[src/rtl/pipe_pkg.sv]
// rtl/pipe_pkg.sv - shared state encoding and NOP constant for pipeline stage registers
package pipe_pkg;

  localparam int unsigned PIPE_DEF_WIDTH = 96;

  // All-zero payload is the NOP presented downstream when nothing is valid.
  localparam logic [PIPE_DEF_WIDTH-1:0] PIPE_NOP = '0;

  typedef enum logic [1:0] {
    ST_EMPTY = 2'd0,
    ST_FULL  = 2'd1,
    ST_SKID  = 2'd2
  } pipe_state_e;

  function automatic logic [1:0] pipe_occ(input pipe_state_e s);
    case (s)
      ST_FULL: return 2'd1;
      ST_SKID: return 2'd2;
      default: return 2'd0;
    endcase
  endfunction

endpackage

[src/rtl/pipe_en_reg.sv]
// rtl/pipe_en_reg.sv - enabled payload register with asynchronous reset to the NOP value
module pipe_en_reg #(
  parameter int unsigned       WIDTH     = 32,
  parameter logic [WIDTH-1:0]  FLUSH_VAL = '0
) (
  input  logic             clk,
  input  logic             reset,
  input  logic             en_i,
  input  logic [WIDTH-1:0] d_i,
  output logic [WIDTH-1:0] q_o
);

  logic [WIDTH-1:0] data_q;

  always_ff @(posedge clk or posedge reset) begin
    if (reset) begin
      data_q <= FLUSH_VAL;
    end else if (en_i) begin
      data_q <= d_i;
    end
  end

  assign q_o = data_q;

endmodule

[src/rtl/pipe_stage_reg.sv]
// rtl/pipe_stage_reg.sv - pipeline stage register with optional skid entry, flush, stall and bubble count
module pipe_stage_reg
  import pipe_pkg::*;
#(
  parameter int unsigned      WIDTH     = PIPE_DEF_WIDTH,
  parameter int               SKID      = 1,
  parameter logic [WIDTH-1:0] FLUSH_VAL = WIDTH'(PIPE_NOP),
  parameter int unsigned      CNT_W     = 16
) (
  input  logic             clk,
  input  logic             reset,
  input  logic             in_valid,
  output logic             in_ready,
  input  logic [WIDTH-1:0] in_data,
  input  logic             flush,
  input  logic             stall,
  output logic             out_valid,
  input  logic             out_ready,
  output logic [WIDTH-1:0] out_data,
  output logic [1:0]       occupancy,
  output logic [CNT_W-1:0] bubble_cnt
);

  pipe_state_e      state_q, state_d;
  logic             ready_q, ready_d;
  logic [CNT_W-1:0] bubble_q, bubble_d;
  logic [WIDTH-1:0] main_q, main_d, skid_q, skid_d;
  logic             main_en, skid_en;
  logic             in_hs, out_hs;

  assign in_hs  = in_valid & in_ready;
  assign out_hs = out_valid & out_ready;

  pipe_en_reg #(
    .WIDTH     (WIDTH),
    .FLUSH_VAL (FLUSH_VAL)
  ) u_main_reg (
    .clk   (clk),
    .reset (reset),
    .en_i  (main_en),
    .d_i   (main_d),
    .q_o   (main_q)
  );

  pipe_en_reg #(
    .WIDTH     (WIDTH),
    .FLUSH_VAL (FLUSH_VAL)
  ) u_skid_reg (
    .clk   (clk),
    .reset (reset),
    .en_i  (skid_en),
    .d_i   (skid_d),
    .q_o   (skid_q)
  );

  always_ff @(posedge clk or posedge reset) begin
    if (reset) begin
      state_q  <= ST_EMPTY;
      ready_q  <= 1'b0;
      bubble_q <= '0;
    end else begin
      state_q  <= state_d;
      ready_q  <= ready_d;
      bubble_q <= bubble_d;
    end
  end

  always_comb begin
    state_d = state_q;
    main_en = 1'b0;
    main_d  = FLUSH_VAL;
    skid_en = 1'b0;
    skid_d  = FLUSH_VAL;
    if (flush) begin
      state_d = ST_EMPTY;
      main_en = 1'b1;
      skid_en = 1'b1;
    end else if (!stall) begin
      case (state_q)
        ST_EMPTY: begin
          if (in_hs) begin
            state_d = ST_FULL;
            main_en = 1'b1;
            main_d  = in_data;
          end
        end
        ST_FULL: begin
          if (in_hs && out_hs) begin
            main_en = 1'b1;
            main_d  = in_data;
          end else if (in_hs && (SKID != 0)) begin
            state_d = ST_SKID;
            skid_en = 1'b1;
            skid_d  = in_data;
          end else if (out_hs) begin
            state_d = ST_EMPTY;
            main_en = 1'b1;
          end
        end
        ST_SKID: begin
          if (out_hs) begin
            state_d = ST_FULL;
            main_en = 1'b1;
            main_d  = skid_q;
            skid_en = 1'b1;
          end
        end
        default: state_d = ST_EMPTY;
      endcase
    end

    // Registered ready looks one state ahead so it never admits into a full skid pair.
    ready_d = (state_d != ST_SKID);

    bubble_d = bubble_q;
    if (!out_valid && out_ready && (bubble_q != {CNT_W{1'b1}})) begin
      bubble_d = bubble_q + CNT_W'(1);
    end
  end

  always_comb begin
    logic rdy;
    rdy       = (SKID != 0) ? ready_q : ((state_q == ST_EMPTY) || out_ready);
    in_ready  = rdy && !stall && !flush && !reset;
    out_valid = (state_q != ST_EMPTY) && !stall;
    out_data  = out_valid ? main_q : FLUSH_VAL;
    occupancy = pipe_occ(state_q);
  end

  assign bubble_cnt = bubble_q;

endmodule

[config.mk]
export PLATFORM = asap7
export DESIGN_NAME = pipe_stage_reg
export DESIGN_NICKNAME = d
export VERILOG_FILES = /design/src/rtl/pipe_pkg.sv /design/src/rtl/pipe_en_reg.sv /design/src/rtl/pipe_stage_reg.sv
export SDC_FILE = /design/constraint.sdc
export NUM_CORES = 1
export LEC_CHECK = 0
export BUFFER_PORTS_ARGS = -buffer_cell BUFx2_ASAP7_75t_R
export CAP_MARGIN = 20
export CORE_AREA = 1 1 16.5 20.6
export CORNER = BC
export DETAILED_ROUTE_END_ITERATION = 12
export DIE_AREA = 0 0 17.5 21.6
export GPL_TIMING_DRIVEN = 0
export HOLD_SLACK_MARGIN = 15.0
export PLACE_DENSITY = 0.76
export SYNTH_ARGS = -nofsm -noshare
export SYNTH_HDL_FRONTEND = slang
export SYNTH_SLANG_ARGS = --single-unit
[constraint.sdc]
# times in ps, capacitances in fF
create_clock -name clk -period 687 [get_ports clk]
set_input_delay 34.35 -clock clk [delete_from_list [all_inputs] [get_ports clk]]
set_output_delay 34.35 -clock clk [all_outputs]
set_load 0.5 [all_outputs]
==> results of run 1 <==
[path summary, 6_finish.rpt]
| check | startpoint | endpoint | depth (start not counted) |
|---|---|---|---|
| max in group asynchronous | reset | u_main_reg.q_o[43]$_DFFE_PP0P_ | 5 |
| min in group clk | in_valid | state_q[0]$_DFF_PP0_ | 6 |
| max | state_q[1]$_DFF_PP0_ | out_data[59] | 5 |
| max reg2reg | bubble_cnt[1]$_DFFE_PP0P_ | bubble_cnt[6]$_DFFE_PP0P_ | 6 |
| min reg2reg | bubble_cnt[15]$_DFFE_PP0P_ | bubble_cnt[15]$_DFFE_PP0P_ | 1 |
| min | reset | bubble_cnt[9]$_DFFE_PP0P_ | 4 |
[sequential cells by signal, indices dropped and copies added (netlist names)]
name,count
u_main_reg.q_o,96
u_skid_reg.q_o,96
bubble_cnt,16
state_q,2
ready_q,1
[cell type report]
class | instances | area [um^2]
fill | 1412 | 87.3
sequential | 211 | 80.0
multi-input combinational | 544 | 52.3
timing repair buffer | 618 | 45.8
inverter | 216 | 9.48
tie | 211 | 9.23
clock buffer | 39 | 6.11
buffer | 73 | 5.72
tap | 144 | 4.20
clock inverter | 1 | 0.102
[what timing repair did]
| item | in CTS | in global routing |
|---|---|---|
| gates resized for setup | 0 | 0 |
| endpoints found under the hold margin | 249 | 182 |
| hold buffers | 332 | 67 |
[synthesized netlist by cell type (2+ instances only)]
cell         instances
AO222x2              5
DFFASRHQNx1        211
NAND2x1              2
AND4x1               2
XNOR2x2             10
AO32x1              91
BUFx4f               8
BUFx2               62
AO21x2               4
OAI21x1              8
AO21x1             185
AND2x2             104
OR2x2                4
BUFx3                3
OR4x1                9
AOI21x1              3
OR3x1               10
INVx1              216
OA21x2               2
NOR2x1             100
[per-layer routing]
layer / part of all wire / global-route usage
M2: 0.31 / 0.257
M3: 0.52 / 0.258
M4: 0.12 / 0.0326
M5: 0.041 / 0.0323
M6: 0 / 0
M7: 0 / 0
[where the power goes]
part / leakage [nW] / total, mW / switching [mW] / internal [mW]
Sequential: 21.4 / 0.309 / 0.0139 / 0.295
Clock: 5.29 / 0.388 / 0.163 / 0.225
Combinational: 83.4 / 0.161 / 0.0800 / 0.0810
Total: 110 / 0.858 / 0.257 / 0.601
[worst reg2reg max path: cells and delay by family, from the launching register on]
family,cells,stage delay (ps)
xor+xnor,1,21
compound gates,1,28
simple gates,3,108
buf+inv,1,34
flops,1,55
[per-stage QoR]
stage | cells | worst slack (ps) | util | total power, mW
2_1_floorplan | 1255 | 253 | - | 0.395
5_1_grt | 2057 | 363 | 0.709 | 0.882
6_report | 2057 | 378 | 0.709 | 0.858
3_5_place_dp | 1618 | 436 | 0.592 | 0.436
3_3_place_gp | 1615 | 140 | 0.588 | 0.433
4_1_cts | 1990 | 373 | 0.693 | 0.848
[cells by family after synthesis]
family          count (synthesis)  synth area share
simple gates                  233             0.140
buf+inv                       289             0.103
flops                         211             0.542
compound gates                301             0.204
xor+xnor                       10            0.0109
other cells                     1          0.000296
==> flow_summary.json, run 1 <==
{
  "final_hold_viol_count": 0,
  "ys_warn_count": 1,
  "drtIter0Drc": 249,
  "grt_pass1_wl_um": 5930,
  "drv_cap": 0,
  "hold_slack_ps": 17.5,
  "m3_length_um": 2030,
  "worst-r2r-setup-slack_ps": 427,
  "place.gp.congestion": 0.571,
  "drc": 0,
  "vias_per_cell": 6.38,
  "post_route_cells_drive_above_1_share": 0.451,
  "synth_cell_types": 26,
  "syn_area_per_cell_um2": 0.141,
  "ys_seq_elements": 211,
  "ios": 218,
  "wl_m2_um": 1220,
  "die_x_um": 17.5,
  "critPathBufInv": 3,
  "finClkSkew_ps": 4.73,
  "worst_slew_pin_slew_ps": 147,
  "fp.dieArea_um2": 378,
  "core-area_um2": 300,
  "insertion_delay_ps": 72,
  "min_period_ps": 309,
  "max_slew_margin": 0.540,
  "fin_area_um2": 213,
  "crit_type": "reg -> out",
  "std_cell_rows": 72,
  "irDropWorstVdd_v": 0.00239,
  "layout_common_cells": "BUFx2 (683), INVx1 (215), DFFASRHQNx1 (211), TIEHIx1 (211), AO21x1 (185)",
  "cp_top_family": "buffers and inverters",
  "htree_levels": 1,
  "portBuffers": 216,
  "cts_tree": "done",
  "crit_top_cell": "BUFx2",
  "grt_max_degree": 61,
  "rsz0062_at_grt": "no",
  "wl_per_cell_um": 1.89,
  "clock_sinks": 211,
  "place_area_um2": 178,
  "grt_pass1_vias": 12313,
  "slowest_delay_ps": 58,
  "worst-path-max-fanout": 10,
  "area_delta_synth_final_pct": 44.3,
  "slowest_stage": "DFFASRHQNx1",
  "yosys.area.top_type_share": 0.542,
  "cp.arrival_ps": 275,
  "tns_ps": 0,
  "synth_area_um2": 148,
  "crit_chain": "AOI21x1, BUFx2, BUFx2, AND2x2, BUFx2",
  "final_common_cell": "BUFx2",
  "place_hpwl_um": 2520,
  "ys.flop_type": "DFFASRHQNx1",
  "start_kind": "flop",
  "antenna-diode-count": 0,
  "syn_inst": 1045,
  "p_per_area_mw_per_mm2": 4030,
  "async_flop_share": 1.00,
  "vias": 13118,
  "period_share": 0.450,
  "dr.pass1.iters": 4,
  "netlist_top_cells_area": "DFFASRHQNx1 (54%), AO21x1 (11%), AO32x1 (7.2%), INVx1 (6.4%), AND2x2 (6.2%)",
  "end_kind": "output pin",
  "maxSlewViolCount": 0,
  "nNetsFinal": 2001,
  "wl_m4_um": 480,
  "finalWirelength_um": 3890,
  "worstPathRequired_ps": 653,
  "fmax_mhz": 3240,
  "die_y_um": 21.6,
  "cts_setup_buffers": 0,
  "numCtsBuffers": 24,
  "status": "finished clean",
  "overflow": 0,
  "ctsLongestPathBuffers": 3,
  "p_leak_nw": 110,
  "synth_top_cell_by_area": "DFFASRHQNx1",
  "ant_nets": 0,
  "root_buffer": "BUFx4",
  "start_util": 0.491,
  "grt_usage": 0.119,
  "setup_viol": 0,
  "hold_class": "in -> async",
  "clkTransAtPathRegs_ps": 13,
  "synth-seq-area-share": 0.542
}
Power figures use the tool's default switching activity.
==> run 2: changes to the inputs <==
--- a/config.mk
+++ b/config.mk
@@ -13,7 +13,7 @@
 export DIE_AREA = 0 0 17.5 21.6
 export GPL_TIMING_DRIVEN = 0
 export HOLD_SLACK_MARGIN = 15.0
-export PLACE_DENSITY = 0.76
+export PLACE_DENSITY = 0.79
 export SYNTH_ARGS = -nofsm -noshare
 export SYNTH_HDL_FRONTEND = slang
 export SYNTH_SLANG_ARGS = --single-unit
==> constraint.sdc (replaced) <==
# times in ps, capacitances in fF
create_clock -name clk -period 270 [get_ports clk]
set_input_delay 13.5 -clock clk [delete_from_list [all_inputs] [get_ports clk]]
set_output_delay 13.5 -clock clk [all_outputs]
set_load 0.5 [all_outputs]
==> run 2 against run 1 <==
Effect of this change: setup slack got worse by 370 ps; sequential power rose to 2.6 times the previous value; total power rose to 2.5 times the previous value; core utilization rose by 4.6 points; die area did not move; critical endpoint is now bubble_cnt[6]$_DFFE_PP0P_.
==> flow_summary.json, run 2 (synthesis gave the netlist of run 1 again) <==
{
  "status": "finished clean",
  "slowest_stage": "DFFASRHQNx1",
  "numCtsBuffers": 24,
  "ant_nets": 0,
  "setup_viol": 0,
  "hold_class": "in -> reg",
  "finalWirelength_um": 4630,
  "grt_max_degree": 78,
  "nNetsFinal": 2206,
  "worst_slew_pin_slew_ps": 229,
  "period_share": 0.984,
  "die_y_um": 21.6,
  "place_hpwl_um": 2540,
  "slowest_delay_ps": 56,
  "busiest_layer": "M3",
  "grt_pass1_wl_um": 6020,
  "ctsLongestPathBuffers": 3,
  "start_util": 0.491,
  "cp_top_family": "simple AND/OR/NAND/NOR gates",
  "cts_tree": "done",
  "cp.arrival_ps": 322,
  "antenna-diode-count": 0,
  "crit_type": "reg -> reg",
  "post_route_cells_drive_above_1_share": 0.504,
  "p_leak_nw": 118,
  "vias": 14774,
  "fmax_mhz": 3770,
  "critPathBufInv": 1,
  "start_kind": "flop",
  "drc": 0,
  "crit_chain": "OR4x1, OR4x1, OAI21x1, BUFx2, OR4x1, XNOR2x2",
  "grt_usage": 0.120,
  "area_delta_synth_final_pct": 53.7,
  "hold_slack_ps": 17.0,
  "finClkSkew_ps": 5.34,
  "grt_use_m4": 0.0306,
  "overflow": 0,
  "crit_top_cell": "OR4x1",
  "drtIter0Drc": 321,
  "wl_per_cell_um": 2.05,
  "power_mw": 2.16,
  "portBuffers": 216,
  "rsz0062_at_grt": "no",
  "hp-start": "in_data[65]",
  "final_common_cell": "BUFx2",
  "use_m2": 0.259,
  "fin_util": 0.755,
  "maxSlewViolCount": 0,
  "drv_cap": 0,
  "clock_sinks": 211,
  "finalNonFillerCells": 2261,
  "core-area_um2": 300,
  "grt_pass1_vias": 12538,
  "end_kind": "flop",
  "vias_per_cell": 6.53,
  "dp_cells": 1617,
  "dr.pass1.iters": 4,
  "layout_common_cells": "BUFx2 (894), INVx1 (215), DFFASRHQNx1 (211), TIEHIx1 (211), AO21x1 (185)",
  "cp-startpoint": "bubble_cnt[1]$_DFFE_PP0P_",
  "max_slew_margin": 0.283,
  "root_buffer": "BUFx4",
  "final_hold_viol_count": 0,
  "place.gp.congestion": 0.578,
  "std_cell_rows": 72,
  "ios": 218,
  "htree_levels": 1,
  "fill_cells": 1122,
  "p_per_area_mw_per_mm2": 9540,
  "min_period_ps": 266,
  "tns_ps": 0,
  "gr-usage-m3": 0.261,
  "irDropWorstVdd_v": 0.00451,
  "insertion_delay_ps": 73,
  "r2r-start": "bubble_cnt[1]$_DFFE_PP0P_",
  "worst-path-max-fanout": 10,
  "ctsResizeCount": 0,
  "die_x_um": 17.5,
  "clkTransAtPathRegs_ps": 12,
  "fp.dieArea_um2": 378,
  "worstPathRequired_ps": 326
}
## run 2: layout make-up
class,count,area [um^2],area share
tie,211,9.23,0.0407
inverter,216,9.49,0.0418
timing repair buffer,823,60.5,0.267
multi-input combinational,544,52.3,0.231
tap,144,4.20,0.0185
clock inverter,1,0.0875,0.000386
sequential,211,80.0,0.353
clock buffer,38,5.26,0.0232
buffer,73,5.72,0.0252
## run 2: final timing paths
kind,end,slack [ps],cells past startpoint
max in group asynchronous,u_skid_reg.q_o[63]$_DFFE_PP0P_,143,8
hold / removal,u_main_reg.q_o[65]$_DFFE_PP0P_,17,7
setup / recovery,bubble_cnt[6]$_DFFE_PP0P_,4,6
min in group asynchronous,state_q[0]$_DFF_PP0_,23,8
setup reg to reg,bubble_cnt[6]$_DFFE_PP0P_,4,6
hold reg to reg,bubble_cnt[15]$_DFFE_PP0P_,40,1
## run 2: through the flow
stage,setup slack (ps),cell area (um^2)
floorplan,44.3,157
global placement,-18.2,177
detailed placement,18.5,177
CTS,14.2,207
global route,1.66,227
finish,4.44,227
## run 2: repair_timing
action | 4_1_cts | 5_1_grt
setup endpoints to repair | 30 | 0
hold buffers | 333 | 271
setup buffers | 1 | 0
hold endpoints to repair | 268 | 245
## run 2: routing by layer
metal  part of all wire  vias up  routed length (um)
M1                    -     5299                   -
M2                 0.28     7751                1300
M3                 0.53     1465                2470
M4                 0.13      253                 580
M5                0.060        4                 276
M6                    0        2                   0
M7              0.00065        -                   3
## run 2: worst reg2reg max path, stage by stage (launching register included)
cell         delay, ps
DFFASRHQNx1         56
OR4x1               45
OR4x1               43
OAI21x1             28
BUFx2               34
OR4x1               23
XNOR2x2             21
## run 2: power by group
group	internal (mW)	switching, mW
clock	0.478	0.417
combinational	0.253	0.228
sequential	0.751	0.0374
total	1.48	0.682
==> run 3: changes to the inputs <==
--- a/config.mk
+++ b/config.mk
@@ -5,15 +5,16 @@
 export SDC_FILE = /design/constraint.sdc
 export NUM_CORES = 1
 export LEC_CHECK = 0
+export ABC_AREA = 1
 export BUFFER_PORTS_ARGS = -buffer_cell BUFx2_ASAP7_75t_R
 export CAP_MARGIN = 20
-export CORE_AREA = 1 1 16.5 20.6
+export CORE_AREA = 1 1 17.9 22.3
 export CORNER = BC
 export DETAILED_ROUTE_END_ITERATION = 12
-export DIE_AREA = 0 0 17.5 21.6
+export DIE_AREA = 0 0 18.9 23.3
 export GPL_TIMING_DRIVEN = 0
 export HOLD_SLACK_MARGIN = 15.0
-export PLACE_DENSITY = 0.79
+export PLACE_DENSITY = 0.78
 export SYNTH_ARGS = -nofsm -noshare
 export SYNTH_HDL_FRONTEND = slang
 export SYNTH_SLANG_ARGS = --single-unit
==> run 3 against run 2 <==
Effect of this change: non-clock buffer count grew 60; total power grew 5.2%; synthesized cell count rose by 15%; sequential power is 5.3% lower; core utilization is 2.6 points lower; sequential cell count is the same; critical path type unchanged.
==> flow_summary.json, run 3 <==
{
  "tns_ps": 0,
  "wl_m4_um": 473,
  "fmax_mhz": 3730,
  "grt_pass1_vias": 13426,
  "ant_nets": 0,
  "wl_per_cell_um": 2.03,
  "maxSlewViolCount": 0,
  "cts_tree": "done",
  "start_kind": "flop",
  "m3_length_um": 2770,
  "core-area_um2": 355,
  "setup_viol": 0,
  "layout_common_cells": "BUFx2 (930), DFFASRHQNx1 (211), TIEHIx1 (211)",
  "fp.dieArea_um2": 440,
  "drc": 0,
  "clkTransAtPathRegs_ps": 14,
  "synth_cell_types": 22,
  "drtIter0Drc": 233,
  "syn_inst": 1204,
  "synth_area_um2": 175,
  "root_buffer": "BUFx4",
  "yosys.area.top_type_share": 0.456,
  "max_slew_margin": 0.315,
  "async_flop_share": 1.00,
  "antenna-diode-count": 0,
  "htree_levels": 1,
  "multi_input_area_um2": 82.6,
  "die_x_um": 18.9,
  "ys.flop_type": "DFFASRHQNx1",
  "crit_type": "reg -> reg",
  "yosys-top-cells-count": "DFFASRHQNx1 (211), NOR2x1 (209), INVx1 (124)",
  "setup_slack_ps": 1.87,
  "ys_warn_count": 1,
  "worst_slew_pin_slew_ps": 219,
  "std_cell_rows": 78,
  "drv_cap": 0,
  "irDropWorstVdd_v": 0.00441,
  "dp_slack_ps": 14.9,
  "worstPathRequired_ps": 326,
  "end_kind": "flop",
  "wl_m2_um": 1550,
  "place_hpwl_um": 2750,
  "area_delta_synth_final_pct": 47.8,
  "p_per_area_mw_per_mm2": 8790,
  "dr.pass1.iters": 4,
  "start_util": 0.494,
  "numCtsBuffers": 24,
  "grt_max_degree": 90,
  "min_period_ps": 268,
  "cp.arrival_ps": 324,
  "netlist_top_cells_area": "DFFASRHQNx1 (46%), NOR2x1 (10%), NAND3x1 (9.1%), OAI21x1 (7.3%), AOI21x1 (6.7%)",
  "final_hold_viol_count": 0,
  "synth_top_cell_by_area": "DFFASRHQNx1",
  "synth-seq-area-share": 0.456,
  "overflow": 0,
  "ios": 218,
  "power_mw": 2.28,
  "place.gp.congestion": 0.574,
  "finalWirelength_um": 5020,
  "vias": 15640,
  "portBuffers": 215,
  "ys_seq_elements": 211,
  "p_leak_nw": 138,
  "grt_usage": 0.119,
  "finClkSkew_ps": 7.10,
  "seq_area_um2": 80.0,
  "fill_cells": 1479,
  "ctsLongestPathBuffers": 3,
  "post_route_cells_drive_above_1_share": 0.481,
  "clock_sinks": 211,
  "yosysMostFrequentCell": "DFFASRHQNx1",
  "vias_per_cell": 6.31,
  "syn_area_per_cell_um2": 0.146,
  "final_common_cell": "BUFx2",
  "insertion_delay_ps": 74,
  "rsz0062_at_grt": "yes",
  "worst-path-max-fanout": 10,
  "hold_class": "in -> reg",
  "grt_pass1_wl_um": 6840,
  "fin_util": 0.730,
  "die_y_um": 23.3,
  "period_share": 0.993,
  "nNetsFinal": 2409,
  "status": "finished clean"
}
run 3: cell count changes in the layout (fill, tap and decap cells not counted), moves of 13 or more:
cell     change
AOI21x1     +97
NAND2x1     +33
XOR2x2      +13
INVx1       -92
BUFx3       +20
NAND3x1     +98
AO32x1      -91
BUFx2       +36
AO21x1      -86
OAI21x1    +101
NOR2x1     +109
run 3: what timing repair did:
item,in CTS,in global routing
setup buffers,5,7
setup endpoints to repair,86,84
hold buffers,370,268
endpoints found under the hold margin,414,312
pin swaps,0,1
resized for setup,11,5
run 3: report_power, final:
part / total [mW] / internal [mW] / leakage (nW) / switching, mW
clock: 0.938 / 0.516 / 4.71 / 0.421
combinational: 0.591 / 0.288 / 112 / 0.303
sequential: 0.747 / 0.719 / 21.3 / 0.0279
run 3: stage by stage:
stage / cells / hold WS (ps) / instance area [um^2]
2_1_floorplan: 1414 / 16.4 / 184
3_3_place_gp: 1785 / 30.9 / 205
3_5_place_dp: 1787 / 30.9 / 205
4_1_cts: 2203 / -45.0 / 239
5_1_grt: 2478 / 14.2 / 259
6_report: 2478 / 15.9 / 259
run 3: per-layer routing:
| metal | share of wire | vias to the layer above | GRT usage |
|---|---|---|---|
| M4 | 0.094 | 221 | 0.0271 |
| M6 | 0.00040 | 0 | 0 |
| M2 | 0.31 | 8423 | 0.242 |
| M3 | 0.55 | 1169 | 0.275 |
| M1 | - | 5824 | - |
| M5 | 0.045 | 3 | 0.0289 |
| M7 | 0 | - | 0 |
run 3: cells by family (layout without fill, tap and decap cells):
group / Yosys count / in the layout / synth area share
other: 1 / 211 / 0.000250
AOI/OAI and AO/OA: 310 / 310 / 0.190
buffers and inverters: 214 / 1122 / 0.0720
DFF: 211 / 211 / 0.456
and+or+nand+nor: 455 / 455 / 0.270
xor gates and xnor gates: 13 / 13 / 0.0119
run 3: critical path, stage by stage (launching register included):
cell,delay [ps]
DFFASRHQNx1,51
AND2x2,24
NOR2x1,12
BUFx6f,19
BUFx3,14
AOI21x1,6
INVx1,8
AND2x2,25
BUFx2,34
AOI21x1,10
BUFx2,16
OAI21x1,9
BUFx2,16
run 3: final cells by class:
cell class / instances / area share
Sequential cell: 211 / 0.309
Tie cell: 211 / 0.0356
Inverter: 125 / 0.0214
Buffer: 89 / 0.0290
Timing Repair Buffer: 867 / 0.247
Multi-Input combinational cell: 778 / 0.319
Tap cell: 156 / 0.0176
Clock buffer: 41 / 0.0221
run 3: worst paths after layout:
path	from	end	cells past startpoint	slack (ps)
worst max-delay path	state_q[1]$_DFF_PP0_	u_main_reg.q_o[44]$_DFFE_PP0P_	12	2
worst min-delay path	out_ready	bubble_cnt[15]$_DFFE_PP0P_	6	16
worst max register to register	state_q[1]$_DFF_PP0_	u_main_reg.q_o[44]$_DFFE_PP0P_	12	2
worst min register to register	bubble_cnt[14]$_DFFE_PP0P_	bubble_cnt[14]$_DFFE_PP0P_	3	51
max in group asynchronous	reset	u_main_reg.q_o[67]$_DFFE_PP0P_	9	109
min in group asynchronous	reset	u_skid_reg.q_o[7]$_DFFE_PP0P_	8	21
